**src/rtl/calculator_arbiter_if.sv**
```systemverilog
// Requester/response bundle for calculator_arbiter.
// master: requester side (drives req_*), slave: arbiter (drives req_ready, rsp_*).
// rsp_div0 exists only when CALC_ARB_DIV0_FLAG_EN is defined.
interface calculator_arbiter_if #(
   parameter int NUM_REQ = 4
);
   localparam int ID_W = $clog2(NUM_REQ);

   logic [NUM_REQ-1:0]   req_valid;
   logic [NUM_REQ-1:0]   req_ready;
   logic [2*NUM_REQ-1:0] req_func;
   logic [8*NUM_REQ-1:0] req_a;
   logic [8*NUM_REQ-1:0] req_b;
   logic                 rsp_valid;
   logic [ID_W-1:0]      rsp_id;
   logic [15:0]          rsp_data;
`ifdef CALC_ARB_DIV0_FLAG_EN
   logic                 rsp_div0;

   modport master (
      output req_valid, req_func, req_a, req_b,
      input  req_ready, rsp_valid, rsp_id, rsp_data, rsp_div0
   );
   modport slave (
      input  req_valid, req_func, req_a, req_b,
      output req_ready, rsp_valid, rsp_id, rsp_data, rsp_div0
   );
`else
   modport master (
      output req_valid, req_func, req_a, req_b,
      input  req_ready, rsp_valid, rsp_id, rsp_data
   );
   modport slave (
      input  req_valid, req_func, req_a, req_b,
      output req_ready, rsp_valid, rsp_id, rsp_data
   );
`endif
endinterface

```
**src/rtl/calculator_arbiter.sv**
```systemverilog
// Round-robin arbiter sharing one pipelined calculator among NUM_REQ requesters,
// tagging each op with its requester ID, plus a flush/drain FSM.
// Ports: clk, rst_n (async low); bus (slave: req_valid/ready/func/a/b, rsp_valid/id/data);
// flush in, flush_done pulse out; calc_func/calc_a/calc_b to calculator, calc_out back.
// Optional macro CALC_ARB_DIV0_FLAG_EN adds bus.rsp_div0 carried in the tag pipe.
module calculator_arbiter #(
   parameter int NUM_REQ = 4,
   parameter int LATENCY = 2
) (
   input  logic                 clk,
   input  logic                 rst_n,
   calculator_arbiter_if.slave  bus,
   input  logic                 flush,
   output logic                 flush_done,
   output logic [1:0]           calc_func,
   output logic [7:0]           calc_a,
   output logic [7:0]           calc_b,
   input  logic [15:0]          calc_out
);
   localparam int ID_W  = $clog2(NUM_REQ);
   // in-flight can reach LATENCY+2 before the first decrement lands
   localparam int CNT_W = $clog2(LATENCY + 3);

   typedef enum logic {RUN, DRAIN} state_t;

   typedef struct packed {
      logic            valid;
`ifdef CALC_ARB_DIV0_FLAG_EN
      logic            div0;
`endif
      logic [ID_W-1:0] id;
   } tag_t;

   state_t           state_q;
   logic [ID_W-1:0]  ptr_q;
   logic [CNT_W-1:0] cnt_q;
   tag_t             tag_q [0:LATENCY];
   tag_t             tag_d;

   logic [NUM_REQ-1:0] gnt;
   logic [ID_W-1:0]    gnt_id;
   logic               gnt_any;
   logic               grant_en;
   logic [1:0]         sel_func;
   logic [7:0]         sel_a;
   logic [7:0]         sel_b;

   function automatic logic [ID_W-1:0] rr_idx(
      input logic [ID_W-1:0] base,
      input int              k
   );
      int s;
      s = int'(base) + k;
      if (s >= NUM_REQ) s = s - NUM_REQ;
      return ID_W'(s);
   endfunction

   // rst_n gating keeps req_ready low while reset is held
   assign grant_en = rst_n && (state_q == RUN) && !flush;

   // Scan downward so the last hit is the nearest one from ptr_q.
   always_comb begin
      gnt     = '0;
      gnt_id  = '0;
      gnt_any = 1'b0;
      if (grant_en) begin
         for (int k = NUM_REQ - 1; k >= 0; k--) begin
            if (bus.req_valid[rr_idx(ptr_q, k)]) begin
               gnt_id  = rr_idx(ptr_q, k);
               gnt_any = 1'b1;
            end
         end
      end
      if (gnt_any) gnt[gnt_id] = 1'b1;
   end

   assign bus.req_ready = gnt;
   assign sel_func = bus.req_func[{gnt_id, 1'b0} +: 2];
   assign sel_a    = bus.req_a[{gnt_id, 3'b000} +: 8];
   assign sel_b    = bus.req_b[{gnt_id, 3'b000} +: 8];

   always_comb begin
      tag_d       = '0;
      tag_d.valid = gnt_any;
      tag_d.id    = gnt_id;
`ifdef CALC_ARB_DIV0_FLAG_EN
      tag_d.div0  = gnt_any && (sel_func == 2'b11) && (sel_b == 8'd0);
`endif
   end

   always_ff @(posedge clk or negedge rst_n) begin
      if (!rst_n) begin
         state_q    <= RUN;
         flush_done <= 1'b0;
      end else begin
         flush_done <= 1'b0;
         unique case (state_q)
            RUN: begin
               if (flush) state_q <= DRAIN;
            end
            DRAIN: begin
               if (cnt_q == '0) begin
                  flush_done <= 1'b1;
                  state_q    <= RUN;
               end
            end
            default: state_q <= RUN;
         endcase
      end
   end

   always_ff @(posedge clk or negedge rst_n) begin
      if (!rst_n) begin
         ptr_q         <= '0;
         cnt_q         <= '0;
         calc_func     <= '0;
         calc_a        <= '0;
         calc_b        <= '0;
         for (int s = 0; s <= LATENCY; s++) tag_q[s] <= '0;
         bus.rsp_valid <= 1'b0;
         bus.rsp_id    <= '0;
         bus.rsp_data  <= '0;
`ifdef CALC_ARB_DIV0_FLAG_EN
         bus.rsp_div0  <= 1'b0;
`endif
      end else begin
         if (gnt_any) ptr_q <= rr_idx(gnt_id, 1);

         calc_func <= gnt_any ? sel_func : 2'b00;
         calc_a    <= gnt_any ? sel_a : 8'd0;
         calc_b    <= gnt_any ? sel_b : 8'd0;

         tag_q[0] <= tag_d;
         for (int s = 1; s <= LATENCY; s++) tag_q[s] <= tag_q[s-1];

         // last tag stage lines up with calc_out for the same op
         bus.rsp_valid <= tag_q[LATENCY].valid;
         if (tag_q[LATENCY].valid) begin
            bus.rsp_id   <= tag_q[LATENCY].id;
            bus.rsp_data <= calc_out;
`ifdef CALC_ARB_DIV0_FLAG_EN
            bus.rsp_div0 <= tag_q[LATENCY].div0;
`endif
         end

         unique case ({gnt_any, bus.rsp_valid})
            2'b10:   cnt_q <= cnt_q + CNT_W'(1);
            2'b01:   cnt_q <= cnt_q - CNT_W'(1);
            default: cnt_q <= cnt_q;
         endcase
      end
   end
endmodule

```
**src/flat_wrapper.sv**
```systemverilog
// flat-port wrapper written by rule: the top's interface ports become plain ports
module calculator_arbiter_flat 
#(
   parameter int NUM_REQ = 4,
   parameter int LATENCY = 2
)
  (clk, rst_n, flush, flush_done, calc_func, calc_a, calc_b, calc_out, bus_req_valid, bus_req_func, bus_req_a, bus_req_b, bus_req_ready, bus_rsp_valid, bus_rsp_id, bus_rsp_data);
  calculator_arbiter_if #(.NUM_REQ(NUM_REQ)) bus_i ();
  input  logic clk;
  input  logic rst_n;
  input  logic flush;
  output logic flush_done;
  output logic [1:0] calc_func;
  output logic [7:0] calc_a;
  output logic [7:0] calc_b;
  input  logic [15:0] calc_out;
  input wire logic [$bits(bus_i.req_valid)-1:0] bus_req_valid;
  input wire logic [$bits(bus_i.req_func)-1:0] bus_req_func;
  input wire logic [$bits(bus_i.req_a)-1:0] bus_req_a;
  input wire logic [$bits(bus_i.req_b)-1:0] bus_req_b;
  output wire logic [$bits(bus_i.req_ready)-1:0] bus_req_ready;
  output wire logic [$bits(bus_i.rsp_valid)-1:0] bus_rsp_valid;
  output wire logic [$bits(bus_i.rsp_id)-1:0] bus_rsp_id;
  output wire logic [$bits(bus_i.rsp_data)-1:0] bus_rsp_data;
  assign bus_i.req_valid = bus_req_valid;
  assign bus_i.req_func = bus_req_func;
  assign bus_i.req_a = bus_req_a;
  assign bus_i.req_b = bus_req_b;
  assign bus_req_ready = bus_i.req_ready;
  assign bus_rsp_valid = bus_i.rsp_valid;
  assign bus_rsp_id = bus_i.rsp_id;
  assign bus_rsp_data = bus_i.rsp_data;
  calculator_arbiter #(.NUM_REQ(NUM_REQ), .LATENCY(LATENCY)) u_core (.clk(clk), .rst_n(rst_n), .bus(bus_i), .flush(flush), .flush_done(flush_done), .calc_func(calc_func), .calc_a(calc_a), .calc_b(calc_b), .calc_out(calc_out));
endmodule
```
**config.mk**
```make
export PLATFORM = asap7
export DESIGN_NAME = calculator_arbiter_flat
export DESIGN_NICKNAME = d
export VERILOG_FILES = /design/src/rtl/calculator_arbiter_if.sv /design/src/rtl/calculator_arbiter.sv /design/src/flat_wrapper.sv
export SDC_FILE = /design/constraint.sdc
export NUM_CORES = 1
export LEC_CHECK = 0
export ABC_CLOCK_PERIOD_IN_PS = 280
export BUFFER_PORTS_ARGS = -buffer_cell BUFx2_ASAP7_75t_R
export CORE_MARGIN = 1.5
export CORE_UTILIZATION = 30
export CORNER = BC
export DETAILED_ROUTE_END_ITERATION = 10
export HOLD_SLACK_MARGIN = 12.0
export SLEW_MARGIN = 20
export SYNTH_ARGS = -nofsm -noshare
export SYNTH_HDL_FRONTEND = slang
export SYNTH_SLANG_ARGS = --single-unit
```
**constraint.sdc**
```tcl
# times in ps, capacitances in fF
create_clock -name clk -period 280 [get_ports clk]
set_clock_uncertainty 20 [all_clocks]
set_input_delay 28 -clock clk [delete_from_list [all_inputs] [get_ports clk]]
set_output_delay 28 -clock clk [all_outputs]
set_load 5 [all_outputs]
```
# Word level (Yosys, flattened, before mapping)
# Cells that the tools add are included.
[op_classes] addsub=11 n_lt_le_gt_ge=11 eq_ne=2 shifts=3 n_mux=39 n_bitwise=1 reduce_logical=6
[op_table] cell="indexed part select 32 x 6 -> 8 bit" n=2
[op_table] cell="two-way mux 2 bit" n=15
[op_table] cell="two-way mux 8 bit" n=2
[op_table] cell="< comparator 2 x 3 -> 1 bit, second input constant" n=5
[op_table] cell="two-way mux 1 bit" n=14
[op_table] cell=">= comparator 3 bit, second input constant" n=4
[op_table] cell="subtractor 2 x 1 -> 2 bit, second input constant" n=5
[op_table] cell="binary-select mux 1 bit (select 2 bit)" n=4
[op_table] cell="indexed part select 8 x 4 -> 2 bit" n=1
[op_table] cell="adder 2 x 1 -> 3 bit, second input constant" n=2
[op_table] cell="adder 2 x 2 -> 3 bit, second input constant" n=2
[op_table] cell="one-hot mux 3 bit (2 select lines)" n=1
[op_table] cell="two-way mux 4 bit" n=1
[op_table] cell="adder 3 x 1 -> 3 bit, second input constant" n=1
[op_table] cell=">= comparator 2 x 3 -> 1 bit, second input constant" n=1
[op_table] cell="logical AND 1 bit" n=3
[op_table] cell="zero test 3 bit" n=1
[op_table] cell="subtractor 3 x 1 -> 3 bit, second input constant" n=1
[op_table] cell="demux 1 bit (select 2 bit)" n=1
[op_table] cell="equality test 2 x 1 -> 1 bit, second input constant" n=1
[op_table] cell="equality test 2 bit, second input constant" n=1
[op_table] cell=">= comparator 2 x 1 -> 1 bit, second input constant" n=1
[op_table] cell="one-hot mux 1 bit (2 select lines)" n=1
[op_table] cell="nonzero test 2 bit" n=1
[op_table] cell="2 further kinds" n=2
[totals] register_bits=53 in_bits=95 out_inout_bits=42 word_cells=89

# Longest topological paths before layout
# Gate-level depths: netlist of the first run.
[depth] depth_word=16 ltp_mapped=7 mapped_depth_nobuf=6

# Least setup slack after synthesis of the first run
# No wires, ideal clock.
[synth_path] path_kind="register to output" start="register u_core.ptr_q[0]" end="output port bus_req_ready[0]" arrival_ps=173.1 t_required_ps=232.0 setup_slack_ps=58.9 path_stages_with_launch=7 n_path_buf=2 path_cell_list="DFFASRHQNx1 NAND2x1 OA211x2 OAI21x1 BUFx3 BUFx4f AND4x1"
[synth_between] elab_chain_len=16 elab_cells_between_ends=43 classes_between="add/sub (7); order compare (6); mux (29); reduce/logical (1)"
[synth_rtl] element="start: declaration" line_no="calculator_arbiter.sv:35" source="logic [ID_W-1:0] ptr_q;"
[synth_rtl] element="start signal: assignment" line_no="calculator_arbiter.sv:127" source="if (gnt_any) ptr_q <= rr_idx(gnt_id, 1);"
[synth_rtl] element="adder 2 x 2 -> 3 bit" line_no="calculator_arbiter.sv:53" source="s = int'(base) + k;"
[synth_rtl] element=">= comparator 3 bit / subtractor 2 x 1 -> 2 bit (equally long branches)" line_no="calculator_arbiter.sv:54" source="if (s >= NUM_REQ) s = s - NUM_REQ;"
[synth_rtl] element="two-way mux 2 bit" line_no="calculator_arbiter.sv:54"
[synth_rtl] element="two-way mux 2 bit" line_no="calculator_arbiter.sv:66" source="if (grant_en) begin"
[synth_rtl] element="binary-select mux 1 bit (select 2 bit)" line_no="calculator_arbiter.sv:68" source="if (bus.req_valid[rr_idx(ptr_q, k)]) begin"
[synth_rtl] element="two-way mux 1 bit (not written as such)" line_no="calculator_arbiter.sv:68"
[synth_rtl] element="two-way mux 2 bit (4 in series)" line_no="calculator_arbiter.sv:68"
[synth_rtl] element="two-way mux 2 bit" line_no="calculator_arbiter.sv:66"
[synth_rtl] element="< comparator 2 x 3 -> 1 bit (not written as such) / >= comparator 2 x 1 -> 1 bit (equally long branches)" line_no="calculator_arbiter.sv:74" source="if (gnt_any) gnt[gnt_id] = 1'b1;"
[synth_rtl] element="logical AND 1 bit (not written as such)" line_no="calculator_arbiter.sv:74"
[synth_rtl] element="two-way mux 1 bit (not written as such)" line_no="calculator_arbiter.sv:74"
[synth_rtl] element="demux 1 bit (select 2 bit)" line_no="calculator_arbiter.sv:74"
[synth_rtl] element="two-way mux 4 bit (*)" line_no="calculator_arbiter.sv:74"
[synth_rtl] element="end: declaration" line_no="flat_wrapper.sv:21" source="output wire logic [$bits(bus_i.req_ready)-1:0] bus_req_ready;"
# Mark *: on every way between the ends. The rest lies on a longest branch, timed or not. The select of a mux whose other input is x is not followed.

# Worst setup path after layout of the first run
[layout_path] start="register u_core.ptr_q[0]" end="output port bus_req_ready[1]"
# Same word-level chain as after synthesis.

==> results.md, run 1 <==
- The worst hold path class is flip-flop to flip-flop.
- In this run the vertical extent of the chip is 15.0 um.
- The critical path goes through NAND2x1 -> OA211x2 -> OA21x2 -> AND3x1 -> BUFx2.
- The initial utilization of the core area, before any placement, comes to 30.4%.
- The detailed placer's ending HPWL is 900 um.
- The count of clock tree sinks is 53.
- The final wirelength is 1.23 mm.
- In the synthesized netlist, the number of instances is 312.
- At the pin with the least slew margin, the transition time is 131 ps.
- Row generation in the floorplan step produced 44 rows.
- The area of all placed cells without fillers is 68.1 um2.
- The count of input and output buffers is 136.
- The post-route netlist has 63.1% of its cells at a drive strength greater than 1.
- The number of buffers created by CTS is 5.
- The relative slew slack is 59.1%.
- Once layout is complete, the utilization of the core stands at 47.8%.
- The critical path runs through a total of 5 cells.
- The core area is 142 um2.
- The startpoint of the most critical hold path is u_core.tag_q[6].
- Among all flip-flop cells after synthesis, the most frequent one is DFFASRHQNx1_ASAP7_75t_R.
- IR analysis of the VDD net gives a maximum drop of 2.39 mV.
- Data arrives at the worst endpoint at 225 ps.
- In this run the biggest area consumer among cell types represents 46.4% of the synthesized area.
- Counting flops with an async set or reset pin after synthesis yields a share of 100%.
- Summed over all instances, the cell type with the most area after synthesis is DFFASRHQNx1_ASAP7_75t_R.
- At the later pin of the worst-skew pair, clock insertion delay measures 44 ps.
- CTS placed an instance of BUFx4_ASAP7_75t_R at the clock tree root.
- The hold slack is 13.3 ps.
- The worst setup path is launched from a flip-flop.
- The max-slew violation total from the final report is 0.
- The H-tree generated during clock tree synthesis spans 2 levels.
- The register bit count reported by yosys is 53.
- Power spread over the standard cell area amounts to 5990 nW/um2.
- The die footprint is 225 um2.
- The pin count of the biggest net entering global routing is 50.
- The maximum operating frequency is 3670 MHz.
- The endpoint of the most critical register-to-register path is u_core.calc_b[4].
- In this run the cell area measured after placement is 56.8 um2.
- The leakage component of the power is 39.3 nW.
- The area growth from synthesis to layout is 57.5%.
- In this run the remaining antenna-violating nets after routing total 0.
- TritonCTS built the clock tree.
- Among cell families on the critical path, the largest total delay comes from compound AO/OA/AOI/OAI gates.
- The number of global-route vias before repair came to 3852.
- The overall via count from detail_route is 4122.
- Summing every instance area after synthesis gives 43.3 um2.
- STA puts the critical path data required time at 232 ps.
- The warning count from the yosys run is 1.
- Yosys instantiated no cell more often than INVx1_ASAP7_75t_R.
- The termination of the worst setup path is bus_req_ready[1].
- Setup repair after global routing could not meet its margin everywhere.
- The first routing iteration left 68 violations.
- The critical path startpoint is u_core.ptr_q[0].
- The global-route wire length before repair is 1.89 mm.
- The run finished with clean final reports.
- Dividing the detail-routed wire length by the instance count gives 1.70 um.
- The clock passes through at most 2 buffers.
- OpenSTA, run right after detailed placement, puts the worst setup slack at 32.8 ps.
- The count of final setup violators is 0.
- 0 antenna diodes ended up in the layout.
- In the final design database the tool counted 730 nets.
- The die boundary width is 15.0 um.
- The number of cells on the worst reg-to-reg path is 9.
- The final period demand of the worst path is 273 ps.
- The post-synthesis area per instance is 0.139 um2.
- The setup slack of the most critical reg-to-reg path is 35 ps.
- The startpoint identified for the worst register-to-register timing path is u_core.ptr_q[1].
- The critical path is of the flip-flop to output port type.
- The final critical-path setup slack is 7.43 ps.
- The number of buffers and inverters on the critical path is 1.
- Before antenna repair, the detailed router went through 4 iterations.
- The ratio of routed vias to standard cells is 5.70.
- STA classifies the critical path endpoint as an output port.
- By area the synthesized netlist is led by DFFASRHQNx1_ASAP7_75t_R 46%, AND2x2_ASAP7_75t_R 11%, AO21x1_ASAP7_75t_R 7.1%.
- The longest individual stage delay on the worst path is 52 ps.
- The top fanout value on the critical path is 21.
- Of the available clock period, the critical path in the final layout requires 97.3%.
- The total count of hold-check failures in the final report is 0.
- The global router's overall resource usage is 6.38%.
- Synthesis instantiated 27 different standard cells from the library.
- In the synthesized netlist, the cells that appear most often are 54 x INVx1_ASAP7_75t_R, 53 x AND2x2_ASAP7_75t_R, 53 x DFFASRHQNx1_ASAP7_75t_R, 35 x AO21x1_ASAP7_75t_R, 24 x OA21x2_ASAP7_75t_R.
- At the end of routability-driven placement, the weighted congestion stood at 0.555.
- The max-cap check violation count is 0.
- The critical path's slowest cell is DFFASRHQNx1_ASAP7_75t_R.
- Clock-pin slew was measured on the worst setup and hold paths at 20 ps.
- The detailed-route DRC error count is 0.
- The share of the Yosys chip area taken by registers is 46.4%.
- In the final timing run, aggregate negative setup slack is 0 ps.
- Global routing finished with a remaining overflow of 0.
- For this design the top-level I/O count stands at 137.
[per-layer routing]
metal | GRT usage (%) | wire [um] | vias up
M1 | - | - | 1628
M2 | 14.0 | 460 | 2138
M3 | 12.3 | 560 | 300
M4 | 3.01 | 159 | 56
M5 | 1.89 | 51 | 0
M6 | 0 | 0 | 0
M7 | 0 | 0 | -
[report_power, final]
part	switching, mW	internal, mW
logic	0.0436	0.0594
clock network	0.0824	0.0638
registers	0	0.159
[through the flow]
step                power (mW)  instances
CTS                      0.406        699
detailed placement       0.237        574
floorplan                0.200        364
finish                   0.408        723
global placement         0.237        574
global route             0.424        723
[final cells by class]
class / instances / area [um2]
clock buffer: 7 / 0.758
fill: 749 / 74.3
inverter: 56 / 2.51
multi-input combinational: 180 / 18.6
sequential: 53 / 20.1
tap: 88 / 2.57
tie: 53 / 2.32
timing repair buffer: 286 / 21.2
[state kept, by name, indices dropped and copies added, names as in the netlist, 2 cells and up]
| signal | flops |
|---|---|
| u_core.bus.rsp_data | 16 |
| u_core.bus.rsp_id | 2 |
| u_core.calc_a | 8 |
| u_core.calc_b | 8 |
| u_core.calc_func | 2 |
| u_core.cnt_q | 3 |
| u_core.ptr_q | 2 |
| u_core.tag_q | 9 |
[worst min-delay path by stage]
stage | endpoint | slack [ps] | cells after the start
after floorplan | u_core.bus.rsp_data[0] | -9 | 0
after global placement | u_core.tag_q[4] | 11 | 1
after detailed placement | u_core.tag_q[2] | 11 | 1
after CTS | u_core.bus.rsp_data[0] | 10 | 5
after global routing | u_core.calc_b[6] | 12 | 4
final | u_core.tag_q[3] | 13 | 1
[what timing repair did]
| action | 4_1_cts | 5_1_grt |
|---|---|---|
| setup buffers | 1 | 9 |
| setup endpoints to repair | 2 | 4 |
| hold buffers | 117 | 15 |
| resized for setup | 1 | 1 |
| endpoints found under the hold margin | 93 | 15 |
| pin swaps | 0 | 2 |
[layout by cell type (no fill, tap or decap), types with 3 or more instances in the layout]
cell type / n
AO21x1_ASAP7_75t_R: 35
TIEHIx1_ASAP7_75t_R: 53
OA211x2_ASAP7_75t_R: 19
BUFx2_ASAP7_75t_R: 269
OR3x1_ASAP7_75t_R: 3
AND2x2_ASAP7_75t_R: 53
OA21x2_ASAP7_75t_R: 24
INVx1_ASAP7_75t_R: 54
BUFx4_ASAP7_75t_R: 5
OR2x2_ASAP7_75t_R: 3
XNOR2x2_ASAP7_75t_R: 4
BUFx3_ASAP7_75t_R: 16
NAND2x1_ASAP7_75t_R: 4
DFFASRHQNx1_ASAP7_75t_R: 53
AND3x1_ASAP7_75t_R: 3
AO221x1_ASAP7_75t_R: 18
AND4x1_ASAP7_75t_R: 3
[cells by family (layout without fill, tap and decap cells)]
family	after synthesis	in the layout	synth area share [%]
buf+inv	78	349	10.3
flops	53	53	46.4
simple gates	72	72	14.7
other cells	1	53	0.101
xor+xnor	4	4	1.48
compound gates	104	104	26.9
Power figures use the tool's default switching activity.
==> run 2, diff against run 1 <==
- ABC_CLOCK_PERIOD_IN_PS: 280 -> 310
- CTS_CLUSTER_DIAMETER: not set -> 30
- clock period: 280 -> 310 ps (I/O delays scaled with it)
==> results.md, run 2 (synthesized netlist as in run 1, its figures left out) <==
- The startpoint-to-endpoint class of the critical path was flip-flop to output port (unchanged).
- The total net switching power is 0.125 mW (was 0.126 mW).
- The pin count of the biggest net entering global routing is 31 (was 50).
- The final core utilization is 46.9% (was 47.8%).
- The largest register by flop count is u_core.bus.rsp_data (unchanged).
- The final wirelength is 1.19 mm (was 1.23 mm).
- Biggest regs: u_core.bus.rsp_data x16, u_core.tag_q x9 (unchanged).
- The count of clock tree sinks is 53 (unchanged).
- The proportion of power drawn by flip-flops and latches is 37.9% (was 38.9%).
- The ratio of routed vias to standard cells came to 5.76 (was 5.70).
- The areal power density over the cells is 5650 nW/um2 (was 5990 nW/um2).
- The number of iterations in the first detailed-routing pass is 4 (unchanged).
- The clock-pin slew of the registers on the worst-case setup and hold paths is 23 ps (was 20 ps).
- The effective utilization at floorplan came to 30.4% (unchanged).
- The switching power share of the total is 33.0% (was 30.9%).
- The height of the die is 15.0 um (unchanged).
- The detailed-route DRC error count is 0 (unchanged).
- The post-route clock period utilization is 95.3%.
- The iteration-0 DRC count of the detailed router is 104 (was 68).
- The detailed-routed wire length on M3 is 525 um (was 560 um).
- The max-cap check violation count was 0 (unchanged).
- The final period demand of the worst path is 295 ps.
- The global router's overall resource usage came to 6.19% (was 6.38%).
- The final weighted congestion of routability-driven global placement is 0.562 (was 0.555).
- The root buffer cell is BUFx4_ASAP7_75t_R (unchanged).
- The post-detailed-route count of antenna-violating nets was 0 (unchanged).
- Based on the critical path, the design can be clocked at up to 3390 MHz.
- Leading cell types in the layout, fill and taps excluded: 257 x BUFx2_ASAP7_75t_R, 54 x INVx1_ASAP7_75t_R, 53 x AND2x2_ASAP7_75t_R, 53 x DFFASRHQNx1_ASAP7_75t_R, 53 x TIEHIx1_ASAP7_75t_R (was 269 x BUFx2_ASAP7_75t_R, 54 x INVx1_ASAP7_75t_R, 53 x AND2x2_ASAP7_75t_R, 53 x DFFASRHQNx1_ASAP7_75t_R, 53 x TIEHIx1_ASAP7_75t_R).
- The number of buffers created by CTS was 5 (unchanged).
- The commonest non-fill, non-tap cell in the layout is BUFx2_ASAP7_75t_R (unchanged).
- The topmost layer with routed signal wires is M5 (unchanged).
- The aggregate global routing overflow came to 0 (unchanged).
- The setup TNS is 0 ps (unchanged).
- The transition time of the tightest slew-check pin is 112 ps (was 131 ps).
- The number of global-route vias before repair is 3799 (was 3852).
- The relative slew slack is 65.1% (was 59.1%).
- The number of top-level design ports is 137 (unchanged).
- The die footprint came to 225 um2 (unchanged).
- The total number of nets in the final design is 708 (was 730).
- The area growth from synthesis to layout is 54.4% (was 57.5%).
- The worst-case clock buffer depth is 2 (unchanged).
- The global-route wire length before repair was 1.85 mm (was 1.89 mm).
- The top fanout value on the critical path is 21 (unchanged).
- The clock tree from TritonCTS is built (unchanged).
- The max-slew violation total from the final report is 0 (unchanged).
- The sum of M4 wire segment lengths after detailed routing is 156 um (was 159 um).
- Status: finished, final reports clean (unchanged).
- The count of inserted antenna diode cells was 0 (unchanged).
- The total count of hold-check failures in the final report was 0 (unchanged).
- The routed wire length per instance is 1.69 um (was 1.70 um).
- The H-tree depth reported by CTS came to 2 (unchanged).
- The data arrival time of the critical path is 244 ps (was 225 ps).
- The detailed placer's ending HPWL came to 885 um (was 900 um).
- The share of total power in the clock network is 38.7% (was 35.8%).
- The worst hold path class is input port to flip-flop (was flip-flop to flip-flop).
- The overall via count from detail_route is 4044 (was 4122).
- The flip-flop count of the largest register, all copies and words added is 16 (unchanged).
- The die boundary width is 15.0 um (unchanged).
- The number of fillers in the final layout came to 734 (was 749).
- The kind of end point of the critical path is an output port (unchanged).
- The count of input and output buffers is 136 (unchanged).
- Setup repair after global routing missed its margin: no (was yes).
- The kind of start point of the critical path is a flip-flop (unchanged).
- The share of final-layout standard cells stronger than drive strength 1 is 61.9% (was 63.1%).
- The critical path data required time is 259 ps (was 232 ps).
- The wire length the detailed router placed on M2 was 445 um (was 460 um).
- The later-pin clock latency in the skew report is 44 ps (about the same).
- The part of the total power dissipated in combinational logic is 23.4% (was 25.3%).
- The hold slack is 12.8 ps (was 13.3 ps).
- The core area came to 142 um2 (unchanged).
- The internal power component is 0.253 mW (was 0.282 mW).
- The count of final setup violators is 0 (unchanged).
- The count of standard-cell rows is 44 (unchanged).
- The highest ir drop seen on vdd is 2.41 mV (was 2.39 mV).
- The leakage component of the power is 37.5 nW (was 39.3 nW).
-- run 2: final timing paths --
kind                                       from                      to  slack, ps  cells after the start
worst max register to register  u_core.ptr_q[1]        u_core.calc_a[0]         48                      6
worst min-delay path                calc_out[0]  u_core.bus.rsp_data[0]         13                      5
max in group asynchronous                 rst_n        u_core.calc_b[7]        225                      5
worst min register to register  u_core.tag_q[3]         u_core.tag_q[0]         21                      2
min in group asynchronous                 rst_n       u_core.flush_done         23                      5
worst max-delay path            u_core.ptr_q[1]        bus_req_ready[2]         15                      6
-- run 2: worst max-delay path: stages (launching register included) --
cell and delay (ps):
DFFASRHQNx1_ASAP7_75t_R 55, INVx1_ASAP7_75t_R 18, AO211x2_ASAP7_75t_R 29, AO211x2_ASAP7_75t_R 33
INVx4_ASAP7_75t_R 20, OA21x2_ASAP7_75t_R 20, BUFx2_ASAP7_75t_R 20
-- run 2: final cells by class --
class,instances,area (um2),area share (%)
flip-flops and latches,53,20.1,30.1
repair buffers,263,19.3,28.9
multi-input cells,181,18.9,28.3
well taps,88,2.57,3.84
inverters,56,2.51,3.75
tie cells,53,2.32,3.47
clock buffers,6,0.685,1.03
clock inverters,2,0.423,0.633
-- run 2: repair_timing --
item                       4_1_cts  5_1_grt
hold endpoints to repair        94        7
resized for setup                1        1
setup buffers                    0        0
setup endpoints to repair        2        2
hold buffers                   117        4
pin swaps                        0        1
gates cloned                     0        1
-- run 2: layer usage --
metal | up-vias | global-route usage, %
M6 | 0 | 0
M5 | 0 | 2.05
M3 | 304 | 11.8
M1 | 1588 | -
M4 | 59 | 2.91
M7 | - | 0
M2 | 2093 | 13.6
-- run 2: per-stage QoR --
step / setup slack [ps] / total power, mW / std cells / cell area (um2)
after floorplan: 85.9 / 0.180 / 364 / 45.5
after global placement: 46.6 / 0.214 / 572 / 56.6
after detailed placement: 45.0 / 0.214 / 572 / 56.6
after CTS: 0.958 / 0.378 / 697 / 66.3
after global routing: 7.13 / 0.392 / 702 / 66.8
final: 14.6 / 0.378 / 702 / 66.8
-- run 2: power by group through the flow --
stage | Sequential [mW] | Combinational, mW | Clock, mW
finish | 0.143 | 0.0884 | 0.146
global route | 0.143 | 0.0928 | 0.156
CTS | 0.143 | 0.0869 | 0.148
detailed placement | 0.148 | 0.0658 | 0
global placement | 0.148 | 0.0655 | 0
floorplan | 0.148 | 0.0321 | 0
==> run 3, diff against run 2 <==
- GPL_TIMING_DRIVEN: not set -> 0
==> results.md, run 3 (synthesized netlist as in run 1, its figures left out) <==
- Status: finished, final reports clean (unchanged).
- The share of final-layout standard cells stronger than drive strength 1 was 62.7% (was 61.9%).
- The share of total power in the clock network is 35.2% (was 38.7%).
- The number of buffers inserted by post-CTS setup repair is 0 (unchanged).
- The transition time of the tightest slew-check pin is 185 ps (was 112 ps).
- The area growth from synthesis to layout was 56.1% (was 54.4%).
- The number of iterations in the first detailed-routing pass is 4 (unchanged).
- The leakage component of the power is 38.9 nW (was 37.5 nW).
- The worst-case clock buffer depth is 2 (unchanged).
- Setup repair after global routing missed its margin: no (unchanged).
- The multi-input combinational cell area is 18.6 um2 (was 18.9 um2).
- The overall via count from detail_route was 3978 (was 4044).
- The final period demand of the worst path is 292 ps (was 295 ps).
- The flip-flop count of the largest register, all copies and words added is 16 (unchanged).
- The count of inserted antenna diode cells is 0 (unchanged).
- The max-slew violation total from the final report was 0 (unchanged).
- The routed wire length per instance is 1.70 um (was 1.69 um).
- The overall power after layout is 0.360 mW (was 0.378 mW).
- The total net switching power came to 0.121 mW (was 0.125 mW).
- The later-pin clock latency in the skew report is 45 ps (was 44 ps).
- List of cells traversed by the critical path: NAND2x1 -> OA211x2 -> OAI21x1 -> BUFx3 -> BUFx4f -> AND4x1 -> BUFx2 (was INVx1 -> AO211x2 -> AO211x2 -> INVx4 -> OA21x2 -> BUFx2).
- The detailed placer's ending HPWL is 920 um (was 885 um).
- Leading cell types in the layout, fill and taps excluded: 272 x BUFx2_ASAP7_75t_R, 54 x INVx1_ASAP7_75t_R, 53 x AND2x2_ASAP7_75t_R, 53 x DFFASRHQNx1_ASAP7_75t_R, 53 x TIEHIx1_ASAP7_75t_R (was 257 x BUFx2_ASAP7_75t_R, 54 x INVx1_ASAP7_75t_R, 53 x AND2x2_ASAP7_75t_R, 53 x DFFASRHQNx1_ASAP7_75t_R, 53 x TIEHIx1_ASAP7_75t_R).
- The count of input and output buffers is 136 (unchanged).
- The global-route wire length before repair is 1.90 mm (was 1.85 mm).
- The area of all sequential standard cells is 20.1 um2 (unchanged).
- The H-tree depth reported by CTS was 2 (unchanged).
- The count of clock tree sinks was 53 (unchanged).
- The number of top-level design ports is 137 (unchanged).
- The number of fillers in the final layout came to 726 (was 734).
- The post-detailed-route count of antenna-violating nets is 0 (unchanged).
- The clock-pin slew of the registers on the worst-case setup and hold paths is 23 ps (about the same).
- The startpoint-to-endpoint class of the critical path is flip-flop to output port (unchanged).
- The global router's overall resource usage came to 6.46% (was 6.19%).
- The ratio of routed vias to standard cells is 5.56 (was 5.76).
- The critical path data required time is 259 ps (about the same).
- The core area is 142 um2 (unchanged).
- The height of the die is 15.0 um (unchanged).
- The kind of end point of the critical path was an output port (unchanged).
- The highest ir drop seen on vdd is 2.16 mV (was 2.41 mV).
- The commonest non-fill, non-tap cell in the layout is BUFx2_ASAP7_75t_R (unchanged).
- The aggregate global routing overflow is 0 (unchanged).
- The kind of start point of the critical path is a flip-flop (unchanged).
- The worst hold path class is input port to async pin (was input port to flip-flop).
- The areal power density over the cells is 5330 nW/um2 (was 5650 nW/um2).
- The die footprint is 225 um2 (unchanged).
- The root buffer cell is BUFx4_ASAP7_75t_R (unchanged).
- The maximum operating frequency is 3430 MHz (was 3390 MHz).
- The top fanout value on the critical path is 10 (was 21).
- The iteration-0 DRC count of the detailed router came to 99 (was 104).
- Biggest regs: u_core.bus.rsp_data x16, u_core.tag_q x9 (unchanged).
- The number of global-route vias before repair is 3885 (was 3799).
- The critical path's slowest cell is DFFASRHQNx1_ASAP7_75t_R (unchanged).
- The count of final setup violators is 0 (unchanged).
- The number of buffers created by CTS is 5 (unchanged).
- The post-route clock period utilization is 94.2% (was 95.3%).
- The detailed-route DRC error count is 0 (unchanged).
- The effective utilization at floorplan is 30.4% (unchanged).
- The setup TNS is 0 ps (unchanged).
- The final wirelength is 1.22 mm (was 1.19 mm).
- The final weighted congestion of routability-driven global placement was 0.550 (was 0.562).
- The total count of hold-check failures in the final report came to 0 (unchanged).
- The longest individual stage delay on the worst path is 52 ps (was 55 ps).
- The part of the total power dissipated in combinational logic is 25.0% (was 23.4%).
- The proportion of power drawn by flip-flops and latches is 39.8% (was 37.9%).
- The largest register by flop count is u_core.bus.rsp_data (unchanged).
- The relative slew slack is 42.3% (was 65.1%).
- The switching power share of the total is 33.6% (was 33.0%).
- The clock tree from TritonCTS was built (unchanged).
- The internal power component is 0.239 mW (was 0.253 mW).
- The data arrival time of the critical path was 241 ps (was 244 ps).
- The pin count of the biggest net entering global routing is 54 (was 31).
- The total number of nets in the final design is 723 (was 708).
- The max-cap check violation count was 0 (unchanged).
- The count of standard-cell rows is 44 (unchanged).
- The die boundary width is 15.0 um (unchanged).
run 3: cell count changes in the layout (fill, tap and decap cells not counted), sizes merged:
| cell | delta |
|---|---|
| CKINVDC | -1 |
| AO211 | -1 |
| BUF | +15 |
| INV | +1 |
run 3: critical path: cells and delay by family (launching register included):
kind	cells	cell delay (ps)
buffers and inverters	3	61
flip-flops	1	52
AO/OA/AOI/OAI	2	46
AND/OR/NAND/NOR	2	34
run 3: area by class of cell:
class | instances | area share [%]
Timing Repair Buffer | 257 | 27.7
Multi-Input combinational cell | 180 | 27.6
Sequential cell | 53 | 29.7
Tie cell | 53 | 3.43
Clock buffer | 5 | 0.756
Buffer | 22 | 2.96
Clock inverter | 2 | 0.281
Tap cell | 88 | 3.80
Inverter | 56 | 3.67
run 3: what timing repair did:
action,in CTS,in global routing
resized for setup,0,0
endpoints found under the setup margin,0,0
hold endpoints to repair,94,1
hold buffers,120,1
run 3: per-stage QoR:
stage	instance area, um2	util, %	hold WS (ps)	setup slack, ps	std cells
after detailed placement	58.0	40.7	11.3	6.57	588
after global placement	58.0	40.7	11.0	7.74	588
after CTS	67.5	47.4	12.0	17.9	715
after global routing	67.5	47.4	12.2	8.15	716
after floorplan	45.5	-	-5.90	85.9	364
final	67.5	47.4	9.04	18.1	716
run 3: path summary, 6_finish.rpt:
check | cells after the start | end | startpoint | slack (ps)
worst max-delay path | 7 | bus_req_ready[0] | u_core.ptr_q[0] | 18
worst min-delay path | 2 | u_core.bus.rsp_data[10] | rst_n | 9
worst max register to register | 8 | u_core.calc_a[3] | u_core.ptr_q[1] | 70
worst min register to register | 2 | u_core.tag_q[0] | u_core.tag_q[3] | 21
max in group asynchronous | 2 | u_core.calc_a[0] | rst_n | 217
min in group clk | 5 | u_core.bus.rsp_data[3] | calc_out[3] | 14
run 3: power by group through the flow:
stage	Sequential (mW)	Clock [mW]	Combinational [mW]
finish	0.143	0.126	0.0901
global route	0.143	0.138	0.0946
CTS	0.143	0.131	0.0893
detailed placement	0.148	0	0.0673
global placement	0.148	0	0.0669
floorplan	0.148	0	0.0321
run 3: per-layer routing:
layer / share of wire (%) / GRT usage, % / routed length (um) / vias up
M1: - / - / - / 1614
M2: 37 / 13.7 / 455 / 2053
M3: 45 / 12.7 / 553 / 253
M4: 12 / 3.19 / 151 / 58
M5: 4.6 / 2.05 / 56 / 0
M6: 0 / 0 / 0 / 0
M7: 0 / 0 / 0 / -
